[config.mk]
export PLATFORM = asap7
export DESIGN_NAME = control_unit_mc
export DESIGN_NICKNAME = d
export VERILOG_FILES = /design/src/rtl/control_unit_mc.sv
export SDC_FILE = /design/constraint.sdc
export NUM_CORES = 1
export LEC_CHECK = 0
export ABC_AREA = 1
export BUFFER_PORTS_ARGS = -buffer_cell BUFx2_ASAP7_75t_R
export CAP_MARGIN = 20
export CORE_MARGIN = 2
export CORE_UTILIZATION = 30
export CORNER = BC
export DETAILED_ROUTE_END_ITERATION = 10
export PLACE_DENSITY = 0.56
export REMOVE_ABC_BUFFERS = 1
export SLEW_MARGIN = 15
export SYNTH_ARGS = -nofsm -noshare
export SYNTH_HDL_FRONTEND = slang
export SYNTH_SLANG_ARGS = --single-unit
[constraint.sdc]
# times in ps, capacitances in fF
create_clock -name clk -period 205 [get_ports clk]
set_clock_uncertainty 20 [all_clocks]
set_input_delay 41 -clock clk [delete_from_list [all_inputs] [get_ports clk]]
set_output_delay 41 -clock clk [all_outputs]
set_load 3 [all_outputs]
[src/rtl/control_unit_mc.sv]
// Multicycle K&S control FSM: sequences fetch/decode/execute and drives the
// datapath enables. Adds a RAM read-latency wait counter, a retired-instruction
// counter and a debug single-step hold.

package k_and_s_pkg;
  typedef enum logic [3:0] {
    I_NOP    = 4'd0,
    I_LOAD   = 4'd1,
    I_STORE  = 4'd2,
    I_MOVE   = 4'd3,
    I_ADD    = 4'd4,
    I_SUB    = 4'd5,
    I_AND    = 4'd6,
    I_OR     = 4'd7,
    I_BRANCH = 4'd8,
    I_BZERO  = 4'd9,
    I_BNZERO = 4'd10,
    I_BNEG   = 4'd11,
    I_BNNEG  = 4'd12,
    I_HALT   = 4'd13
  } decoded_instruction_type;
endpackage

module control_unit_mc
  import k_and_s_pkg::*;
#(
  parameter int MEM_WAIT = 2,
  parameter int CNT_W    = 16
) (
  input  logic                    clk,
  input  logic                    rst,
  input  decoded_instruction_type decoded_instruction,
  input  logic                    zero_op,
  input  logic                    neg_op,
  input  logic                    unsigned_overflow,
  input  logic                    signed_overflow,
  input  logic                    step_mode,
  input  logic                    resume,
  output logic                    branch,
  output logic                    pc_enable,
  output logic                    ir_enable,
  output logic                    write_reg_enable,
  output logic                    addr_sel,
  output logic                    c_sel,
  output logic [1:0]              operation,
  output logic                    flags_reg_enable,
  output logic                    ram_write_enable,
  output logic                    halt,
  output logic [CNT_W-1:0]        retired_count
);

  typedef enum logic [3:0] {
    S_FETCH,
    S_DECODE,
    S_EXEC,
    S_WB,
    S_MEM_ADDR,
    S_MEM_WAIT,
    S_WB_LOAD,
    S_W_MEM,
    S_BRANCH,
    S_PC_EN,
    S_STEP_HOLD,
    S_HALT
  } state_t;

  // Wait counter counts down to zero, so it is preloaded with one less than
  // the number of wait cycles wanted.
  localparam logic [3:0] WAIT_INIT = (MEM_WAIT > 0) ? 4'(MEM_WAIT - 1) : 4'd0;

  state_t     state, state_nxt;
  logic [1:0] op_nxt;
  logic [3:0] wait_cnt, wait_cnt_nxt;
  logic       is_move, is_move_nxt;
  logic       is_store, is_store_nxt;

  // Overflow flags are carried to this block for monitoring only.
  logic unused_flags;
  assign unused_flags = unsigned_overflow ^ signed_overflow;

  // State, ALU operation, wait counter, instruction flavour and retire counter.
  always_ff @(posedge clk) begin
    // NOTE: sequential state uses non-blocking assignments so every register
    // samples the pre-edge values, independent of statement order.
    if (rst) begin
      state         <= S_FETCH;
      operation     <= 2'b00;
      wait_cnt      <= 4'd0;
      is_move       <= 1'b0;
      is_store      <= 1'b0;
      retired_count <= '0;
    end else begin
      state     <= state_nxt;
      operation <= op_nxt;
      wait_cnt  <= wait_cnt_nxt;
      is_move   <= is_move_nxt;
      is_store  <= is_store_nxt;
      if (pc_enable) retired_count <= retired_count + CNT_W'(1);
    end
  end

  // Next-state logic; also decides the ALU operation and flavour bits in DECODE.
  always_comb begin
    // NOTE: every variable gets a default first so no path leaves it
    // unassigned, which would otherwise infer a latch.
    state_nxt    = state;
    op_nxt       = operation;
    wait_cnt_nxt = wait_cnt;
    is_move_nxt  = is_move;
    is_store_nxt = is_store;
    case (state)
      S_FETCH: state_nxt = S_DECODE;
      S_DECODE: begin
        is_move_nxt  = 1'b0;
        is_store_nxt = 1'b0;
        case (decoded_instruction)
          I_ADD:    begin op_nxt = 2'b01; state_nxt = S_EXEC; end
          I_SUB:    begin op_nxt = 2'b10; state_nxt = S_EXEC; end
          I_AND:    begin op_nxt = 2'b11; state_nxt = S_EXEC; end
          I_OR:     begin op_nxt = 2'b00; state_nxt = S_EXEC; end
          I_MOVE:   begin op_nxt = 2'b00; is_move_nxt = 1'b1; state_nxt = S_EXEC; end
          I_LOAD:   state_nxt = S_MEM_ADDR;
          I_STORE:  begin is_store_nxt = 1'b1; state_nxt = S_MEM_ADDR; end
          I_BRANCH: state_nxt = S_BRANCH;
          I_BZERO:  state_nxt = zero_op  ? S_BRANCH : S_PC_EN;
          I_BNZERO: state_nxt = !zero_op ? S_BRANCH : S_PC_EN;
          I_BNEG:   state_nxt = neg_op   ? S_BRANCH : S_PC_EN;
          I_BNNEG:  state_nxt = !neg_op  ? S_BRANCH : S_PC_EN;
          I_HALT:   state_nxt = S_HALT;
          default:  state_nxt = S_PC_EN;
        endcase
      end
      S_EXEC: state_nxt = S_WB;
      S_WB:   state_nxt = S_PC_EN;
      S_MEM_ADDR: begin
        if (is_store) begin
          state_nxt = S_W_MEM;
        end else if (MEM_WAIT == 0) begin
          state_nxt = S_WB_LOAD;
        end else begin
          state_nxt    = S_MEM_WAIT;
          wait_cnt_nxt = WAIT_INIT;
        end
      end
      S_MEM_WAIT: begin
        if (wait_cnt == 4'd0) state_nxt = S_WB_LOAD;
        else                  wait_cnt_nxt = wait_cnt - 4'd1;
      end
      S_WB_LOAD: state_nxt = S_PC_EN;
      S_W_MEM:   state_nxt = S_PC_EN;
      S_BRANCH,
      S_PC_EN:     state_nxt = step_mode ? S_STEP_HOLD : S_FETCH;
      S_STEP_HOLD: if (resume) state_nxt = S_FETCH;
      S_HALT:      state_nxt = S_HALT;
      default:     state_nxt = S_FETCH;
    endcase
  end

  // Moore output decode; everything is held low while reset is asserted.
  always_comb begin
    branch           = 1'b0;
    pc_enable        = 1'b0;
    ir_enable        = 1'b0;
    write_reg_enable = 1'b0;
    addr_sel         = 1'b0;
    c_sel            = 1'b0;
    flags_reg_enable = 1'b0;
    ram_write_enable = 1'b0;
    halt             = 1'b0;
    if (!rst) begin
      case (state)
        S_FETCH:     begin addr_sel = 1'b1; ir_enable = 1'b1; end
        S_DECODE:    addr_sel = 1'b1;
        S_EXEC:      flags_reg_enable = !is_move;
        S_WB:        write_reg_enable = 1'b1;
        S_WB_LOAD:   begin c_sel = 1'b1; write_reg_enable = 1'b1; end
        S_W_MEM:     ram_write_enable = 1'b1;
        S_BRANCH:    begin branch = 1'b1; pc_enable = 1'b1; addr_sel = 1'b1; end
        S_PC_EN:     begin pc_enable = 1'b1; addr_sel = 1'b1; end
        S_STEP_HOLD: addr_sel = 1'b1;
        S_HALT:      halt = 1'b1;
        default:     ;
      endcase
    end
  end

endmodule

==> summary.md, run 1 <==
| Metric | Value |
|---|---|
| Vias in the first global route | `1,931` |
| Setup CP Type | `flop to output port` |
| Total Nets Final | `slightly above 300` |
| Flops & latches, synth | `28` |
| CP Cell Sequence | `BUFx3 > NOR2x2 > AND2x2 > AND3x1 > BUFx3` |
| Synth cell types | `28` |
| Total gr overflow | `0` |
| # setup viols final | `15` |
| Routed M2 length | `between 200 and 250 um` |
| Total power | `approximately 0.57 mW` |
| TritonCTS clock tree | `built` |
| Clock-pin slew on the worst setup and hold paths | `35 ps` |
| IO buf count | `36` |
| Synth Area per Inst | `between 0.1 and 0.15 sq um` |
| Outcome | `finished with violations` |
| CTS Hold Bufs | `0` |
| Initial drt markers | `23` |
| Worst Setup Start Kind | `flop` |
| Worst Setup End Kind | `output port` |
| Area Overhead vs Synth | `34.9%` |
| Synth cell count leaders | `INVx1, DFFHQNx1, NAND2x1` |
| Drt wl/cell | `1.43 um` |
| Most frequent cell after synthesis | `INVx1` |
| Hold Crit Class | `primary input to flop` |
| CP Data Arrival Time | `around 170 ps` |
| LEAKAGE | `around 25 nW` |
| Max-slew violation count | `0` |
| Tightest Pin Transition | `57.5 ps` |
| CP required | `144 ps` |
| Die area | `about 180 sq um` |
| Gate Count Post-Synth | `219` |
| Vias/cell | `between 5 and 6` |
| DR WL M4 | `roughly 37 um` |
| Yosys warnings | `1` |
| Final core utilization | `0.425` |
| Detailed Route WL | `about 520 um` |
| Die H | `between 10 and 15 um` |
| RSZ-0062 raised after global routing | `yes` |
| I/O pins | `39` |
| Max_cap viols | `0` |
| Remaining DRCs | `0` |
| First-pass GRT wire length | `between 800 and 900 um` |
| Async SR Flop Fraction | `0` |
| PwrDens | `about 16,000 nW/um^2` |
| CP max stage cell | `DFFHQNx2` |
| All-Layer GR Usage | `0.0355` |
| Relative slew slack | `0.820` |
| Final hold violations | `0` |
| Non-filler cells, final | `about 360` |
| DP Wirelength | `between 400 and 500 um` |
| Top FF cell, synth | `DFFHQNx1` |
| Antenna-violating nets left | `0` |
| Initial Util | `0.315` |
| Synth top area share | `0.317` |
| Vias after detailed routing | `1,992` |
| GP Congestion | `a little over 0.5` |
| Num CTS Buffers | `3` |
| Fillers | `450` |
| Max clock buf depth | `2` |
| Share of cells above drive strength 1 | `0.475` |
| Clock Latency Late Sink | `41 ps` |
| Max incr delay on CP | `about 55 ps` |
| Cell taking the most area after synthesis | `DFFHQNx1` |
| DRT Pass-1 Iters | `4` |
| Rows | `33` |
| Placed Instances | `about 340` |
| Largest net degree at the start of global routing | `17` |
| Minimum clock period | `roughly 230 ps` |
| Worst slack, placed | `2.39 ps` |
| Top post-synthesis cells by area | `DFFHQNx1, NAND2x1, AOI21x1` |
| Final worst path period share | `1.13` |
| Critical-path maximum fanout | `4` |
| Sequential area share after synthesis | `0.317` |
| Fin worst setup slack | `-27.0 ps` |
| Chip width | `13.3 um` |
| Diodes inserted | `0` |
| Netlist Area Pre-Place | `roughly 26 sq um` |
| Failing checks | `setup timing` |
| Core Area | `81.8 sq um` |
| CP dominant cell by count | `BUFx3` |
| Fmax | `4.31 GHz` |
| CTS Sinks | `28` |
| M3 WL | `246 um` |
| Worst vdd ir | `between 4 and 5 mV` |
| CTS Root Cell | `BUFx2` |
| H-Tree Depth | `1` |
[final timing paths]
path                            slack, ps           endpoint              from  depth (start not counted)
worst max-delay path                  -27   flags_reg_enable          state[1]                          5
worst min-delay path                    6           is_store               rst                          3
worst max register to register         -8  retired_count[11]          state[1]                          8
worst min register to register         19   retired_count[8]  retired_count[8]                          1
[per-layer routing]
metal	GRT usage	share of wire
M4	0.0138	0.071
M7	0	0
M6	0	0
M3	0.0721	0.47
M5	0.00570	0.017
M2	0.0796	0.43
[cell type report]
cell class | count | area, sq um | share of cell area
Multi-Input combinational cell | 142 | 15.3 | 0.440
Sequential cell | 28 | 8.19 | 0.236
Clock inverter | 1 | 0.0729 | 0.00210
Timing Repair Buffer | 82 | 7.10 | 0.204
Tap cell | 66 | 1.92 | 0.0553
Inverter | 41 | 1.97 | 0.0566
Clock buffer | 3 | 0.219 | 0.00629
[where the power goes]
part	total (mW)	internal [mW]	switching, mW	leakage [nW]
Sequential	0.239	0.228	0.0112	4.68
Clock	0.0901	0.0232	0.0669	0.179
Combinational	0.239	0.122	0.117	19.7
[state kept, by name, summed over array words and instances (netlist names)]
signal,flops
is_move,1
state,4
wait_cnt,4
is_store,1
operation,2
retired_count,16
[layout by cell type, fill, tap and decap left out, types with 6 or more instances in the layout]
cell type / count
NOR2x1: 14
INVx2: 9
BUFx6f: 6
AOI21x1: 12
AO21x1: 14
OAI21x1: 6
AND2x2: 10
BUFx2: 32
INVx1: 31
AND3x1: 15
NAND2x1: 19
DFFHQNx1: 26
NOR2x2: 6
BUFx3: 47
OA21x2: 11
[metrics by stage]
stage          hold WS (ps)  setup TNS (ps)  cell area, sq um
2_1_floorplan          15.2           -22.2              25.0
3_3_place_gp           16.3               0              32.2
3_5_place_dp           17.3               0              32.2
4_1_cts                5.63            -267              33.9
5_1_grt                5.87            -355              34.8
6_report               5.67            -242              34.8
[kinds of logic after synthesis]
| group | after synthesis | synth area share |
|---|---|---|
| compound gates | 51 | 0.213 |
| xor+xnor | 1 | 0.00622 |
| buf+inv | 49 | 0.104 |
| flops | 28 | 0.317 |
| simple gates | 90 | 0.360 |
[repair_timing]
| item | in CTS | in global routing |
|---|---|---|
| hold endpoints to repair | 0 | 0 |
| setup buffers | 11 | 6 |
| pin swaps | 4 | 3 |
| resized for setup | 14 | 8 |
| setup endpoints to repair | 9 | 18 |
[worst max-delay path, delay by kind of cell (launching register included)]
kind          cells  cell delay (ps)
flops             1               55
simple gates      3               42
buf+inv           2               35
Note: power is estimated with default switching activity, not from simulation.
==> run 2: changes to the inputs <==
--- a/config.mk
+++ b/config.mk
@@ -12,7 +12,7 @@
 export CORE_UTILIZATION = 30
 export CORNER = BC
 export DETAILED_ROUTE_END_ITERATION = 10
-export PLACE_DENSITY = 0.56
+export PLACE_DENSITY = 0.54
 export REMOVE_ABC_BUFFERS = 1
 export SLEW_MARGIN = 15
 export SYNTH_ARGS = -nofsm -noshare
==> constraint.sdc (replaced) <==
# times in ps, capacitances in fF
create_clock -name clk -period 230 [get_ports clk]
set_clock_uncertainty 20 [all_clocks]
set_input_delay 46 -clock clk [delete_from_list [all_inputs] [get_ports clk]]
set_output_delay 46 -clock clk [all_outputs]
set_load 3 [all_outputs]
==> run 2 against run 1 <==
Net effect: the flow still finishes with violations (setup timing); final cell count down 7.2%; wire length shrank 2.5%; sequential power is 9.6% lower; global-route usage is 0.070 points lower; combinational power shrank 22%; sequential share of layout area grew 1.8 points; design area fell by 6.6%; die area unchanged; utilization is 2.8 points lower; clock power decreased by 19%; worst hold slack improved by 0.64 ps; total power decreased by 16%; critical path type unchanged.
==> summary.md, run 2 (synthesized netlist as in run 1, its figures left out) <==
| Metric | Value |
|---|---|
| Drt wl/cell | `about 1.5 um` |
| Minimum clock period | `around 240 ps` |
| Die H | `13.3 um` |
| GR M2 Demand/Resource | `0.0797` |
| I/O pins | `39` |
| LEAKAGE | `roughly 22 nW` |
| Worst slack, placed | `13.6 ps` |
| Total gr overflow | `0` |
| Vias/cell | `between 5 and 6` |
| CTS Root Cell | `BUFx2` |
| Worst Setup Start Kind | `flop` |
| CTS Sinks | `28` |
| Share of cells above drive strength 1 | `0.424` |
| Biggest register | `retired_count` |
| Rows | `33` |
| DRT Pass-1 Iters | `4` |
| Vias after detailed routing | `approximately 1,900` |
| Relative slew slack | `0.833` |
| Biggest regs | `retired_count x16, state x4, wait_cnt x4` |
| Final core utilization | `0.397` |
| Max_cap viols | `0` |
| Remaining DRCs | `0` |
| Largest net degree at the start of global routing | `15` |
| Hold Crit Class | `primary input to flop` |
| Max clock buf depth | `2` |
| All-Layer GR Usage | `0.0348` |
| GR peak layer | `M2` |
| Commonest cells after routing, fill and taps aside | `BUFx2, INVx1, DFFHQNx1, NAND2x1, BUFx3` |
| Max reg flops | `16` |
| Max-slew violation count | `0` |
| DP Wirelength | `around 420 um` |
| PwrDens | `~15,000 nW/um^2` |
| Tightest Pin Transition | `53.3 ps` |
| First-pass GRT wire length | `between 800 and 900 um` |
| Area Overhead vs Synth | `26.0%` |
| Final hold violations | `0` |
| Worst Setup End Kind | `output port` |
| H-Tree Depth | `1` |
| M3 Track Usage GR | `0.0673` |
| Failing checks | `setup timing` |
| M3 WL | `around 240 um` |
| CP Data Arrival Time | `around 170 ps` |
| Commonest non-fill, non-tap cell in the layout | `BUFx2` |
| Clock Latency Late Sink | `roughly 38 ps` |
| Non-filler cells, final | `about 340` |
| Worst vdd ir | `between 2 and 3 mV` |
| Clock-pin slew on the worst setup and hold paths | `approximately 35 ps` |
| Diodes inserted | `0` |
| IO buf count | `36` |
| Setup CP Type | `flop to output port` |
| Core Area | `~80 sq um` |
| RSZ-0062 raised after global routing | `yes` |
| GP Congestion | `between 0.5 and 0.6` |
| CP required | `~160 ps` |
| Total Nets Final | `285` |
| Routed M2 length | `between 200 and 250 um` |
| Vias in the first global route | `between 1,500 and 2,000` |
| Initial Util | `0.315` |
| Antenna-violating nets left | `0` |
| GR M4 Demand/Resource | `0.0122` |
| Outcome | `finished with violations` |
| Detailed Route WL | `just over 500 um` |
| DR WL M4 | `~34 um` |
| Placed Instances | `320` |
| Final worst path period share | `1.03` |
| Fmax | `~4.2 GHz` |
| TritonCTS clock tree | `built` |
| # setup viols final | `4` |
| Chip width | `between 10 and 15 um` |
| Num CTS Buffers | `3` |
| Initial drt markers | `15` |
| Die area | `~180 sq um` |
| Fin worst setup slack | `-7.05 ps` |
| Critical-path maximum fanout | `4` |
## run 2: cell types whose count changed in the layout (fill, tap and decap cells not counted), sizes merged
cell | before | now
INV | 42 | 41
BUF | 85 | 60
## run 2: power by group
group | total (mW) | internal, mW | leakage [nW] | switching [mW]
registers | 0.216 | 0.204 | 4.77 | 0.0125
logic | 0.187 | 0.0897 | 16.9 | 0.0970
clock network | 0.0729 | 0.0180 | 0.130 | 0.0549
total | 0.476 | 0.311 | 21.8 | 0.164
## run 2: path summary, 6_finish.rpt
kind	cells past startpoint	to	start	slack (ps)
max reg2reg	8	retired_count[15]	state[1]	9
max	4	halt	state[1]	-7
min	2	retired_count[11]	rst	6
min reg2reg	1	retired_count[8]	retired_count[8]	18
## run 2: per-stage QoR
step	power, mW	instance area, sq um	setup TNS (ps)	hold WS [ps]
2_1_floorplan	0.340	25.0	0	15.2
3_3_place_gp	0.376	30.3	0	16.3
3_5_place_dp	0.376	30.3	0	16.4
4_1_cts	0.478	32.2	-32.3	5.65
5_1_grt	0.492	32.5	-42.9	5.69
6_report	0.476	32.5	-18.7	6.31
## run 2: final cells by class
class / instances / area (sq um)
Fill cell: 462 / 49.3
Multi-Input combinational cell: 142 / 15.2
Sequential cell: 28 / 8.22
Timing Repair Buffer: 57 / 4.90
Inverter: 41 / 1.97
Tap cell: 66 / 1.92
Clock buffer: 3 / 0.219
## run 2: critical path, stage by stage, from the launching register on
cell and delay (ps):
DFFHQNx2 56, BUFx3 20, OR4x1 31, NOR2x1 9, BUFx3 15
## run 2: layer usage
metal / vias up / share of wire
M1: 818 / -
M2: 1000 / 0.44
M3: 68 / 0.47
M4: 18 / 0.067
M5: 0 / 0.022
M6: 0 / 0
M7: - / 0
## run 2: what timing repair did
item | in CTS | in global routing
pin swaps | 5 | 2
hold buffers | 0 | 0
endpoints found under the setup margin | 9 | 8
resized for setup | 18 | 3
setup buffers | 13 | 2
==> run 3: changes to the inputs <==
==> constraint.sdc (replaced) <==
# times in ps, capacitances in fF
create_clock -name clk -period 230 [get_ports clk]
set_clock_uncertainty 20 [all_clocks]
set_input_delay 46 -clock clk [delete_from_list [all_inputs] [get_ports clk]]
set_output_delay 46 -clock clk [all_outputs]
set_load 2 [all_outputs]
==> run 3 against run 2 <==
Net effect: the run still ends with setup timing unresolved; critical endpoint unchanged; total power up 1.7%; non-clock buffer count is 4 higher; count of clock-buffer cells in the layout unchanged; highest routed layer unchanged.
==> summary.md, run 3 (synthesized netlist as in run 1, its figures left out) <==
| Metric | Value |
|---|---|
| Design area | `approximately 33 sq um` |
| Critical-path maximum fanout | `6` |
| Diodes inserted | `0` |
| Die area | `~180 sq um` |
| Max reg flops | `16` |
| Max_cap viols | `0` |
| CP Data Arrival Time | `between 150 and 200 ps` |
| Rows | `33` |
| First-pass GRT wire length | `between 800 and 900 um` |
| GP Congestion | `between 0.5 and 0.6` |
| Antenna-violating nets left | `0` |
| All-Layer GR Usage | `0.0359` |
| Placed Area | `around 30 sq um` |
| RSZ-0062 raised after global routing | `yes` |
| PwrDens | `between 10,000 and 15,000 nW/um^2` |
| Num CTS Buffers | `3` |
| Core Area | `around 82 sq um` |
| Setup CP Type | `flop to output port` |
| Tightest Pin Transition | `about 59 ps` |
| Outcome | `finished with violations` |
| Share of cells above drive strength 1 | `0.429` |
| Final hold violations | `0` |
| Final Hold Slack | `13.1 ps` |
| Total negative setup slack | `-37.5 ps` |
| CTS Root Cell | `BUFx2` |
| Multi-input logic area | `between 15 and 20 sq um` |
| Chip width | `13.3 um` |
| IO buf count | `36` |
| Die H | `13.3 um` |
| Reg2Reg Setup Slack | `~9.0 ps` |
| CTS Sinks | `28` |
| I/O pins | `39` |
| Fin worst setup slack | `-10.5 ps` |
| Total gr overflow | `0` |
| Clock Latency Late Sink | `between 30 and 40 ps` |
| Vias in the first global route | `roughly 1,800` |
| Vias/cell | `about 5.6` |
| H-Tree Depth | `1` |
| Clock-pin slew on the worst setup and hold paths | `roughly 35 ps` |
| Largest net degree at the start of global routing | `15` |
| # setup viols final | `5` |
| Max-slew violation count | `0` |
| Relative slew slack | `0.816` |
| Drt wl/cell | `~1.5 um` |
| Detailed Route WL | `around 520 um` |
| Worst vdd ir | `~3.1 mV` |
| Vias after detailed routing | `1,914` |
| LEAKAGE | `~22 nW` |
| Worst Setup End Kind | `output port` |
| Biggest register | `retired_count` |
| Initial drt markers | `12` |
| Biggest regs | `retired_count x16, state x4, wait_cnt x4` |
| Fillers | `between 400 and 500` |
| Commonest cells after routing, fill and taps aside | `INVx1, BUFx2, BUFx3, DFFHQNx1, NAND2x1` |
| Area Overhead vs Synth | `27.0%` |
| DRT Pass-1 Iters | `2` |
| Failing checks | `setup timing` |
| Register area | `~8.2 sq um` |
| Final worst path period share | `1.05` |
| Minimum clock period | `241 ps` |
| Worst Setup Start Kind | `flop` |
| Remaining DRCs | `0` |
| Total Nets Final | `289` |
| Fmax | `between 4 and 5 GHz` |
| CP required | `164 ps` |
| Initial Util | `0.315` |
| Max clock buf depth | `2` |
| TritonCTS clock tree | `built` |
| Hold Crit Class | `primary input to flop` |
| DP Wirelength | `~420 um` |
run 3: layer usage:
| layer | track usage | wire length, um | vias up |
|---|---|---|---|
| M7 | 0 | 0 | - |
| M3 | 0.0697 | 247 | 64 |
| M1 | - | - | 826 |
| M6 | 0 | 0 | 0 |
| M5 | 0.00889 | 13 | 0 |
| M2 | 0.0837 | 233 | 1006 |
| M4 | 0.0111 | 28 | 18 |
run 3: final cells by class:
class	instances	share of cell area
Timing Repair Buffer	61	0.159
Tap cell	66	0.0588
Clock buffer	3	0.00668
Inverter	41	0.0606
Multi-Input combinational cell	142	0.464
Sequential cell	28	0.251
run 3: path summary, 6_finish.rpt:
| path | start | endpoint | cells after the start |
|---|---|---|---|
| max | state[1] | halt | 4 |
| min | resume | state[3] | 3 |
| max reg2reg | state[3] | wait_cnt[1] | 8 |
| min reg2reg | retired_count[8] | retired_count[8] | 1 |
run 3: power breakdown:
group | internal (mW) | switching [mW]
combinational | 0.0972 | 0.0947
clock | 0.0181 | 0.0567
sequential | 0.203 | 0.0139
run 3: stage by stage:
stage	utilization	setup slack (ps)	instances	power (mW)
after floorplan	-	17.0	211	0.337
after global placement	0.371	15.1	322	0.374
after detailed placement	0.371	14.4	322	0.374
after CTS	0.392	-12.1	334	0.474
after global routing	0.400	-15.9	341	0.498
final	0.400	-10.5	341	0.484
run 3: what timing repair did:
item	CTS	global route
resized for setup	21	1
endpoints found under the setup margin	9	9
pin swaps	5	5
setup buffers	9	7
hold buffers	0	0
run 3: critical path, cell delays in order (launching register included):
cell and delay, ps:
DFFHQNx2 60, BUFx3 20, OR4x1 30, NOR2x1 10, BUFx3 15
